## config.mk

```make
export PLATFORM = ihp-sg13g2
export DESIGN_NAME = uart_rx_os
export DESIGN_NICKNAME = d
export VERILOG_FILES = /design/src/rtl/uart_pkg.sv /design/src/rtl/uart_sync2.sv /design/src/rtl/uart_rx_os.sv
export SDC_FILE = /design/constraint.sdc
export NUM_CORES = 1
export LEC_CHECK = 0
export BUFFER_PORTS_ARGS = -buffer_cell sg13g2_buf_2
export CAP_MARGIN = 25
export CELL_PAD_IN_SITES_DETAIL_PLACEMENT = 1
export CELL_PAD_IN_SITES_GLOBAL_PLACEMENT = 1
export CORE_UTILIZATION = 48
export CTS_BUF_LIST = sg13g2_buf_8 sg13g2_buf_16
export DETAILED_ROUTE_END_ITERATION = 8
export GPL_TIMING_DRIVEN = 0
export PLACE_DENSITY = 0.84
export SLEW_MARGIN = 10
export SYNTH_ARGS = -nofsm -noshare
export SYNTH_HDL_FRONTEND = slang
export SYNTH_SLANG_ARGS = --single-unit
```

## constraint.sdc

```tcl
create_clock -name UCLK -period 1.4 [get_ports UCLK]
set_clock_uncertainty 0.05 [all_clocks]
set_input_delay 0.28 -clock UCLK [delete_from_list [all_inputs] [get_ports UCLK]]
set_output_delay 0.28 -clock UCLK [all_outputs]
set_load 0.05 [all_outputs]
```

## src/rtl/uart_pkg.sv

```systemverilog
// Shared UART types and constants: receiver FSM states, parity modes, default oversample ratio.
// Pure declarations, no logic, so no latency or flow-control behaviour.
package uart_pkg;

   typedef enum logic [2:0] {
      WAIT_HIGH,
      IDLE,
      START,
      DATA,
      PARITY,
      STOP
   } rx_state_t;

   localparam int PARITY_NONE = 0;
   localparam int PARITY_ODD  = 1;
   localparam int PARITY_EVEN = 2;

   localparam int OVERSAMPLE_DEFAULT = 16;

endpackage

```

## src/rtl/uart_sync2.sv

```systemverilog
// Two-flop synchronizer for one asynchronous bit, with a selectable reset value.
// Latency 2 UCLK; no flow control, the input is sampled every cycle.
module uart_sync2 #(
   parameter logic RESET_VAL = 1'b0
) (
   input  logic UCLK,
   input  logic reset,
   input  logic d,
   output logic q
);

   logic meta;

   always_ff @(posedge UCLK) begin
      if (reset) begin
         meta <= RESET_VAL;
         q    <= RESET_VAL;
      end else begin
         meta <= d;
         q    <= meta;
      end
   end

endmodule

```

## src/rtl/uart_rx_os.sv

```systemverilog
// Oversampling UART receiver: one word plus framing/parity status per frame; done pulses 1 UCLK after the stop-bit sample.
// Never stalls and has no ready input; the consumer must accept each rx_done_tick or lose the word.
module uart_rx_os
   import uart_pkg::*;
#(
   parameter int DATA_WIDTH  = 8,
   parameter int OVERSAMPLE  = OVERSAMPLE_DEFAULT,
   parameter int PARITY_MODE = PARITY_NONE
) (
   input  logic                  UCLK,
   input  logic                  reset,
   input  logic                  s_tick,
   input  logic                  rx,
   output logic [DATA_WIDTH-1:0] rx_dout,
   output logic                  rx_done_tick,
   output logic                  frame_err,
   output logic                  parity_err
);

   localparam int SW = $clog2(OVERSAMPLE);
   localparam int NW = (DATA_WIDTH > 1) ? $clog2(DATA_WIDTH) : 1;
   localparam logic [SW-1:0] S_HALF = SW'(OVERSAMPLE / 2 - 1);
   localparam logic [SW-1:0] S_LAST = SW'(OVERSAMPLE - 1);
   localparam logic [NW-1:0] N_LAST = NW'(DATA_WIDTH - 1);
   localparam logic          PAR_EXP = (PARITY_MODE == PARITY_ODD);

   logic                  rx_s;
   rx_state_t             state_q, state_n;
   logic [SW-1:0]         s_cnt_q, s_cnt_n;
   logic [NW-1:0]         n_cnt_q, n_cnt_n;
   logic [DATA_WIDTH-1:0] sh_q, sh_n;
   logic                  par_q, par_n;
   logic                  perr_q, perr_n;
   logic [DATA_WIDTH-1:0] dout_q, dout_n;
   logic                  done_q, done_n;
   logic                  ferr_q, ferr_n;
   logic                  perr_o_q, perr_o_n;

   // Resetting to 0 forces a genuine idle-high line to be seen before any start bit.
   uart_sync2 #(.RESET_VAL(1'b0)) u_sync_rx (
      .UCLK  (UCLK),
      .reset (reset),
      .d     (rx),
      .q     (rx_s)
   );

   always_ff @(posedge UCLK) begin
      if (reset) begin
         state_q  <= WAIT_HIGH;
         s_cnt_q  <= '0;
         n_cnt_q  <= '0;
         sh_q     <= '0;
         par_q    <= 1'b0;
         perr_q   <= 1'b0;
         dout_q   <= '0;
         done_q   <= 1'b0;
         ferr_q   <= 1'b0;
         perr_o_q <= 1'b0;
      end else begin
         state_q  <= state_n;
         s_cnt_q  <= s_cnt_n;
         n_cnt_q  <= n_cnt_n;
         sh_q     <= sh_n;
         par_q    <= par_n;
         perr_q   <= perr_n;
         dout_q   <= dout_n;
         done_q   <= done_n;
         ferr_q   <= ferr_n;
         perr_o_q <= perr_o_n;
      end
   end

   always_comb begin
      state_n  = state_q;
      s_cnt_n  = s_cnt_q;
      n_cnt_n  = n_cnt_q;
      sh_n     = sh_q;
      par_n    = par_q;
      perr_n   = perr_q;
      dout_n   = dout_q;
      done_n   = 1'b0;
      ferr_n   = ferr_q;
      perr_o_n = perr_o_q;
      case (state_q)
         WAIT_HIGH: begin
            if (rx_s) state_n = IDLE;
         end
         IDLE: begin
            if (!rx_s) begin
               state_n = START;
               s_cnt_n = '0;
            end
         end
         START: begin
            if (s_tick) begin
               if (s_cnt_q == S_HALF) begin
                  // A line that is high again at mid start bit was only a glitch.
                  if (!rx_s) begin
                     state_n = DATA;
                     s_cnt_n = '0;
                     n_cnt_n = '0;
                     par_n   = 1'b0;
                     perr_n  = 1'b0;
                  end else begin
                     state_n = IDLE;
                  end
               end else begin
                  s_cnt_n = s_cnt_q + 1'b1;
               end
            end
         end
         DATA: begin
            if (s_tick) begin
               if (s_cnt_q == S_LAST) begin
                  sh_n    = DATA_WIDTH'({rx_s, sh_q} >> 1);
                  par_n   = par_q ^ rx_s;
                  s_cnt_n = '0;
                  if (n_cnt_q == N_LAST)
                     state_n = (PARITY_MODE != PARITY_NONE) ? PARITY : STOP;
                  else
                     n_cnt_n = n_cnt_q + 1'b1;
               end else begin
                  s_cnt_n = s_cnt_q + 1'b1;
               end
            end
         end
         PARITY: begin
            if (s_tick) begin
               if (s_cnt_q == S_LAST) begin
                  perr_n  = ((par_q ^ rx_s) != PAR_EXP);
                  s_cnt_n = '0;
                  state_n = STOP;
               end else begin
                  s_cnt_n = s_cnt_q + 1'b1;
               end
            end
         end
         STOP: begin
            if (s_tick) begin
               if (s_cnt_q == S_LAST) begin
                  dout_n   = sh_q;
                  done_n   = 1'b1;
                  ferr_n   = ~rx_s;
                  perr_o_n = perr_q;
                  s_cnt_n  = '0;
                  // A low stop bit may be a break; wait for idle before hunting a start.
                  state_n  = rx_s ? IDLE : WAIT_HIGH;
               end else begin
                  s_cnt_n = s_cnt_q + 1'b1;
               end
            end
         end
         default: state_n = WAIT_HIGH;
      endcase
   end

   assign rx_dout      = dout_q;
   assign rx_done_tick = done_q;
   assign frame_err    = ferr_q;
   assign parity_err   = perr_o_q;

endmodule
```

==> metrics, run 1 <==
status completed; r2r setup slk 80 ps; NetSw 0.000366 W; Detail Route Antenna Nets 0; MaxCap Viol Count 0; Mapped Cells 209; worst path cell trace buf_4 > buf_1 > nor2b_2 > nand4_1 > a21o_1 > a21oi_1; Crit. End Element register; Clock Tree Root buf_8; CTS Buf Count 9; die area 14200 sq um; CP max stage cell nor2b_2; CP arrival 1310 ps; Worst Setup EP s_cnt_q[0]; CP required 1390 ps; leakage 147 nW; Residual DRC 0; Mapped Area 3400 sq um; Chip Height 119 um; reg-to-reg critical path endpoint s_cnt_q[0]; io pins 15; Routed WL per cell 23.0 um; sequential area share after synthesis 47.6%; Core Region 6630 sq um; crit-path max cell delay 240 ps; vias in the first global route 1776; first-pass GRT wire length 11000 um; ANT cells 0; Cell Pwr Density 528 nW/um^2; Combinational Power Share 5.3%; Skew-Pair Late Insertion Delay 170 ps; crit path kind register to register; endpoints failing hold 0; DRT Wirelength 6570 um; H-tree Lvls 3; Max VDD drop 5270 uV; reg2reg path depth 6; RePlAce Congestion 0.453; top cells by area, synth dfrbpq_1 (48%), nand2_1 (7.3%), a21oi_1 (4.8%); DR pass1 iterations 4; Port Buffers 12; switching share of power 16.7%; DPL Wire Length 4820 um; CP Launch Type register; critical path startpoint state_q[1]; row count 21; max-fanout violation count 0; Remaining Overflow, GRT 0; largest area contributor in the netlist dfrbpq_1; hold buffer count at CTS 0; Die W 119 um; Filler Cell Count 451; Clock Sinks 33; cell family with most CP delay simple AND/OR/NAND/NOR gates; worst slew pin tran 219 ps; largest net degree at the start of global routing 9; 1st-iter DRT viols 73; Final Power 0.00219 W; Period minus WS final 1320 ps; period utilization 94.2%; synth unique cells 34; crit path max fanout 8; final slew viol count 0; final setup fails 0; NumNets Final 284; power share of the sequential group 59.3%; area grow syn2layout 21.9%; Tot GR Track Use 6.99%; post-synth top area share 47.6%; CTS tree done; most frequent cell after synthesis nand2_1; Clock Tree Buf Depth 2; Tap Count 0; RSZ-0062 raised after global routing no; reg2reg start state_q[1]; Top FF cell, synth dfrbpq_1; clock share of power 35.3%; Initial Util 51.3%; Hold WS 211 ps; layout cell share with drive strength beyond 1 22.1%; Peak Freq 758 MHz; P_int 0.00182 W; Synth warnings 1; Slew HR 91.3%; CTS clk-pin slew, worst paths 30 ps; most instantiated cells after synthesis nand2_1 (34), dfrbpq_1 (33), a21oi_1 (18); Seq cells post-synth 33; critical path depth in cells 6; Via-to-Cell Ratio 5.78; Min-Delay Path Class input port to register; initial antenna violation count 0; CP Buf/Inv Count 2; total number of vias 1647; syn_area_per_cell 16.3 sq um
[how the worst min path moves through the flow]
stage | cells past startpoint | start | slack (ps) | endpoint
4_1_cts | 2 | rx | 200 | u_sync_rx.meta
2_1_floorplan | 1 | u_sync_rx.meta | 200 | u_sync_rx.q
3_5_place_dp | 1 | u_sync_rx.meta | 210 | u_sync_rx.q
3_3_place_gp | 1 | u_sync_rx.meta | 200 | u_sync_rx.q
5_1_grt | 2 | rx | 200 | u_sync_rx.meta
6_report | 2 | rx | 210 | u_sync_rx.meta
[placed cells by master, fill, tap and decap left out, drive strengths merged]
| cell | instances |
|---|---|
| a21o | 7 |
| a21oi | 27 |
| a221oi | 3 |
| a22oi | 5 |
| and2 | 3 |
| and3 | 2 |
| and4 | 2 |
| buf | 52 |
| dfrbpq | 33 |
| inv | 14 |
| mux2 | 2 |
| nand2 | 43 |
| nand2b | 4 |
| nand3 | 8 |
| nand3b | 1 |
| nand4 | 7 |
| nor2 | 11 |
| nor2b | 5 |
| nor3 | 5 |
| nor4 | 3 |
| o21ai | 9 |
| or2 | 2 |
| or3 | 1 |
| tiehi | 33 |
| xor2 | 3 |
[registers in the layout, summed over array words and instances, names as in the netlist]
signal,flops
parity_err,1
u_sync_rx.meta,1
perr_q,1
s_cnt_q,4
u_sync_rx.q,1
frame_err,1
par_q,1
n_cnt_q,3
sh_q,8
rx_done_tick,1
rx_dout,8
state_q,3
[per-layer routing]
metal   GRT usage, %  share of wire [%]  up-vias  routed length, um
Metal5             0                  0        -                  0
Metal4             0                1.7        0                110
Metal3          10.5                 42       32               2750
Metal2          18.5                 56      750               3710
Metal1             -                  -      865                  -
[power groups by stage]
stage / clock network, W / logic [W] / registers (W)
2_1_floorplan: 0 / 0.0000819 / 0.00131
3_3_place_gp: 0 / 0.000101 / 0.00131
3_5_place_dp: 0 / 0.000108 / 0.00131
4_1_cts: 0.000786 / 0.000109 / 0.00130
5_1_grt: 0.000835 / 0.000128 / 0.00130
6_report: 0.000774 / 0.000117 / 0.00130
[final cells by class]
type / instances / area (sq um) / area share, %
sequential: 33 / 1620 / 39.0
multi-input combinational: 153 / 1550 / 37.4
timing repair buffer: 28 / 252 / 6.09
tie: 33 / 240 / 5.78
clock buffer: 9 / 212 / 5.12
buffer: 15 / 196 / 4.73
clock inverter: 7 / 38.1 / 0.920
inverter: 7 / 38.1 / 0.920
[stage by stage]
stage | setup WS (ps) | setup TNS [ps] | cells | cell area (sq um) | utilization (%)
6_report | 80.5 | 0 | 285 | 4140 | 62.5
5_1_grt | 1.76 | 0 | 285 | 4140 | 62.5
4_1_cts | 3.26 | 0 | 281 | 4100 | 61.8
3_5_place_dp | -278 | -3210 | 264 | 3820 | 57.6
3_3_place_gp | 99.9 | 0 | 253 | 3740 | 56.4
2_1_floorplan | 253 | 0 | 241 | 3630 | -
[logic make-up (layout without fill, tap and decap cells)]
family | count (synthesis) | count (layout) | synth area share (%)
xor+xnor | 3 | 3 | 1.28
other cells | 1 | 33 | 0.214
buf+inv | 22 | 66 | 6.89
simple gates | 97 | 97 | 26.3
compound gates | 51 | 51 | 16.5
flops | 33 | 33 | 47.6
mux | 2 | 2 | 1.17
[repair_timing]
item | CTS | global route
pin swaps | 1 | 2
gates resized for setup | 1 | 5
setup buffers | 1 | 4
setup endpoints to repair | 16 | 17
gates cloned | 0 | 0
endpoints found under the hold margin | 0 | 0
(Power assumes the default switching activity.)
==> run 2, diff against run 1 <==
--- a/config.mk
+++ b/config.mk
@@ -5,11 +5,12 @@
 export SDC_FILE = /design/constraint.sdc
 export NUM_CORES = 1
 export LEC_CHECK = 0
+export ABC_AREA = 1
 export BUFFER_PORTS_ARGS = -buffer_cell sg13g2_buf_2
 export CAP_MARGIN = 25
 export CELL_PAD_IN_SITES_DETAIL_PLACEMENT = 1
 export CELL_PAD_IN_SITES_GLOBAL_PLACEMENT = 1
-export CORE_UTILIZATION = 48
+export CORE_UTILIZATION = 46
 export CTS_BUF_LIST = sg13g2_buf_8 sg13g2_buf_16
 export DETAILED_ROUTE_END_ITERATION = 8
 export GPL_TIMING_DRIVEN = 0
==> run 2 against run 1 <==
Net effect: sequential power up 8%; cell area down 6.8%; count of clock-buffer cells in the layout is the same; combinational power rose to 5.1 times the previous value; first-iteration DRC count fell by 29%; critical path type unchanged.
==> metrics, run 2 <==
status completed; Detail Route Antenna Nets 0; most common cell after layout, fill and taps aside inv_1; period utilization 94.8%; area grow syn2layout 22.6%; Skew-Pair Late Insertion Delay 170 ps; Top FF cell, synth dfrbpq_1; final slew viol count 0; Clock Sinks 33; most instantiated cells after synthesis nand2_1 (39), dfrbpq_1 (33), inv_1 (33); Initial Util 48.3%; post-synthesis compound-gate area fraction 15.4%; DPL Wire Length 4470 um; final setup fails 0; worst path cell trace nand3_1 > buf_4 > nor2_2 > nand4_1 > buf_4 > buf_1 > o21ai_1 > a21oi_1; synth unique cells 23; die area 13900 sq um; Crit. End Element register; final worst setup slack 73.1 ps; r2r setup slk 70 ps; most frequent cells in the layout inv_1 (40), nand2_1 (39), dfrbpq_1 (33), tiehi (33), a21oi_1 (30); Core Region 6520 sq um; Residual DRC 0; CP arrival 1320 ps; CP required 1390 ps; reg2reg path depth 8; CTS Buf Count 9; mux cell area share after synthesis 0%; largest area contributor in the netlist dfrbpq_1; DRT Wirelength 5760 um; syn_area_per_cell 14.3 sq um; Die W 118 um; H-tree Lvls 3; DR pass1 iterations 4; Final Power 0.00277 W; Cell Pwr Density 717 nW/um^2; Slew HR 89.9%; CTS tree done; Min-Delay Path Class register to register; Max VDD drop 3960 uV; Tap Count 0; simple logic cell fraction of the synthesized area 24.3%; largest net degree at the start of global routing 9; HP Start u_sync_rx.meta; Peak Freq 754 MHz; row count 21; CP max stage cell dfrbpq_1; Hold EP u_sync_rx.q; leakage 148 nW; layout cell share with drive strength beyond 1 13.2%; Worst Hold Path Cells 1; Remaining Overflow, GRT 0; most frequent cell after synthesis nand2_1; io pins 15; Clock Tree Root buf_8; top cells by area, synth dfrbpq_1 (51%), nand2_1 (9.0%), a21oi_1 (8.6%); reg-to-reg critical path endpoint rx_dout[7]; 1st-iter DRT viols 52; post-synth top area share 51.3%; Routed WL per cell 19.4 um; Clock Tree Buf Depth 2; CP most frequent cell buf_4; Mapped Cells 221; Filler Cell Count 481; RePlAce Congestion 0.449; Synth warnings 1; Period minus WS final 1330 ps; Via-to-Cell Ratio 5.15; reg2reg start s_cnt_q[0]; first-pass GRT wire length 9400 um; worst slew pin tran 253 ps; Port Buffers 14; MaxCap Viol Count 0; crit path max fanout 8; endpoints failing hold 0; pre-CTS setup slack -24.3 ps; CTS clk-pin slew, worst paths 30 ps; ANT cells 0; Tot GR Track Use 6.07%; sequential area share after synthesis 51.3%; setup TNS 0 ps; total number of vias 1525; Chip Height 118 um; max-fanout violation count 0; Seq cells post-synth 33; Mapped Area 3150 sq um; NumNets Final 295; crit-path max cell delay 230 ps; vias in the first global route 1670; initial antenna violation count 0; XOR/XNOR share of the synthesized area 0.922%; crit path kind register to register; CP Launch Type register; largest family of logic cells by synthesized area simple AND/OR/NAND/NOR gates
## run 2: cells by family (layout without fill, tap and decap cells)
logic type             after synthesis  after routing
flip-flops                          33             33
AND/OR/NAND/NOR                     92             92
other                                1             33
AO/OA/AOI/OAI                       53             53
buffers and inverters               40             83
XOR/XNOR                             2              2
## run 2: layout make-up
cell class	count	area (sq um)	share of cell area (%)
Buffer	6	59.9	1.55
Clock buffer	9	212	5.50
Tie cell	33	240	6.20
Sequential cell	33	1620	41.9
Clock inverter	7	38.1	0.987
Inverter	34	187	4.84
Multi-Input combinational cell	147	1280	33.1
Timing Repair Buffer	27	229	5.92
## run 2: where the power goes
group          total [W]  switching (W)  internal, W
combinational   0.000591       0.000391     0.000200
sequential       0.00141      0.0000473      0.00137
clock           0.000763       0.000277     0.000486
total            0.00277       0.000715      0.00205
## run 2: worst max path at each step
stage                     depth (start not counted)  slack (ps)  startpoint    endpoint
after detailed placement                          7         -20  s_cnt_q[0]  rx_dout[7]
final                                             8          70  s_cnt_q[0]  rx_dout[7]
after global routing                              8         -30  s_cnt_q[0]  rx_dout[7]
after floorplan                                   6         370  s_cnt_q[0]     sh_q[0]
after global placement                           11         140      s_tick  state_q[1]
after CTS                                         7          50  state_q[1]     sh_q[0]
## run 2: timing repair
action / 4_1_cts / 5_1_grt
hold buffers: 0 / 0
endpoints found under the setup margin: 9 / 9
hold endpoints to repair: 0 / 0
setup buffers: 2 / 5
resized for setup: 0 / 0
pin swaps: 1 / 0
## run 2: stage by stage
step	std cells	util, %	area [sq um]	hold slack (ps)
floorplan	253	-	3380	196
global placement	267	53.9	3510	200
detailed placement	273	54.5	3550	203
CTS	291	58.7	3820	210
global route	296	59.3	3860	209
finish	296	59.3	3860	209
## run 2: worst max-delay path, delay by kind of cell (launching register included)
kind            cells  cell delay [ps]
buf+inv             3              390
simple gates        3              360
flops               1              230
compound gates      2              190
## run 2: per-layer routing
layer,GRT usage [%],vias to the layer above,routed length [um]
Metal5,0,-,0
Metal4,0,2,17
Metal3,9.49,6,2520
Metal2,15.5,669,3220
Metal1,-,848,-
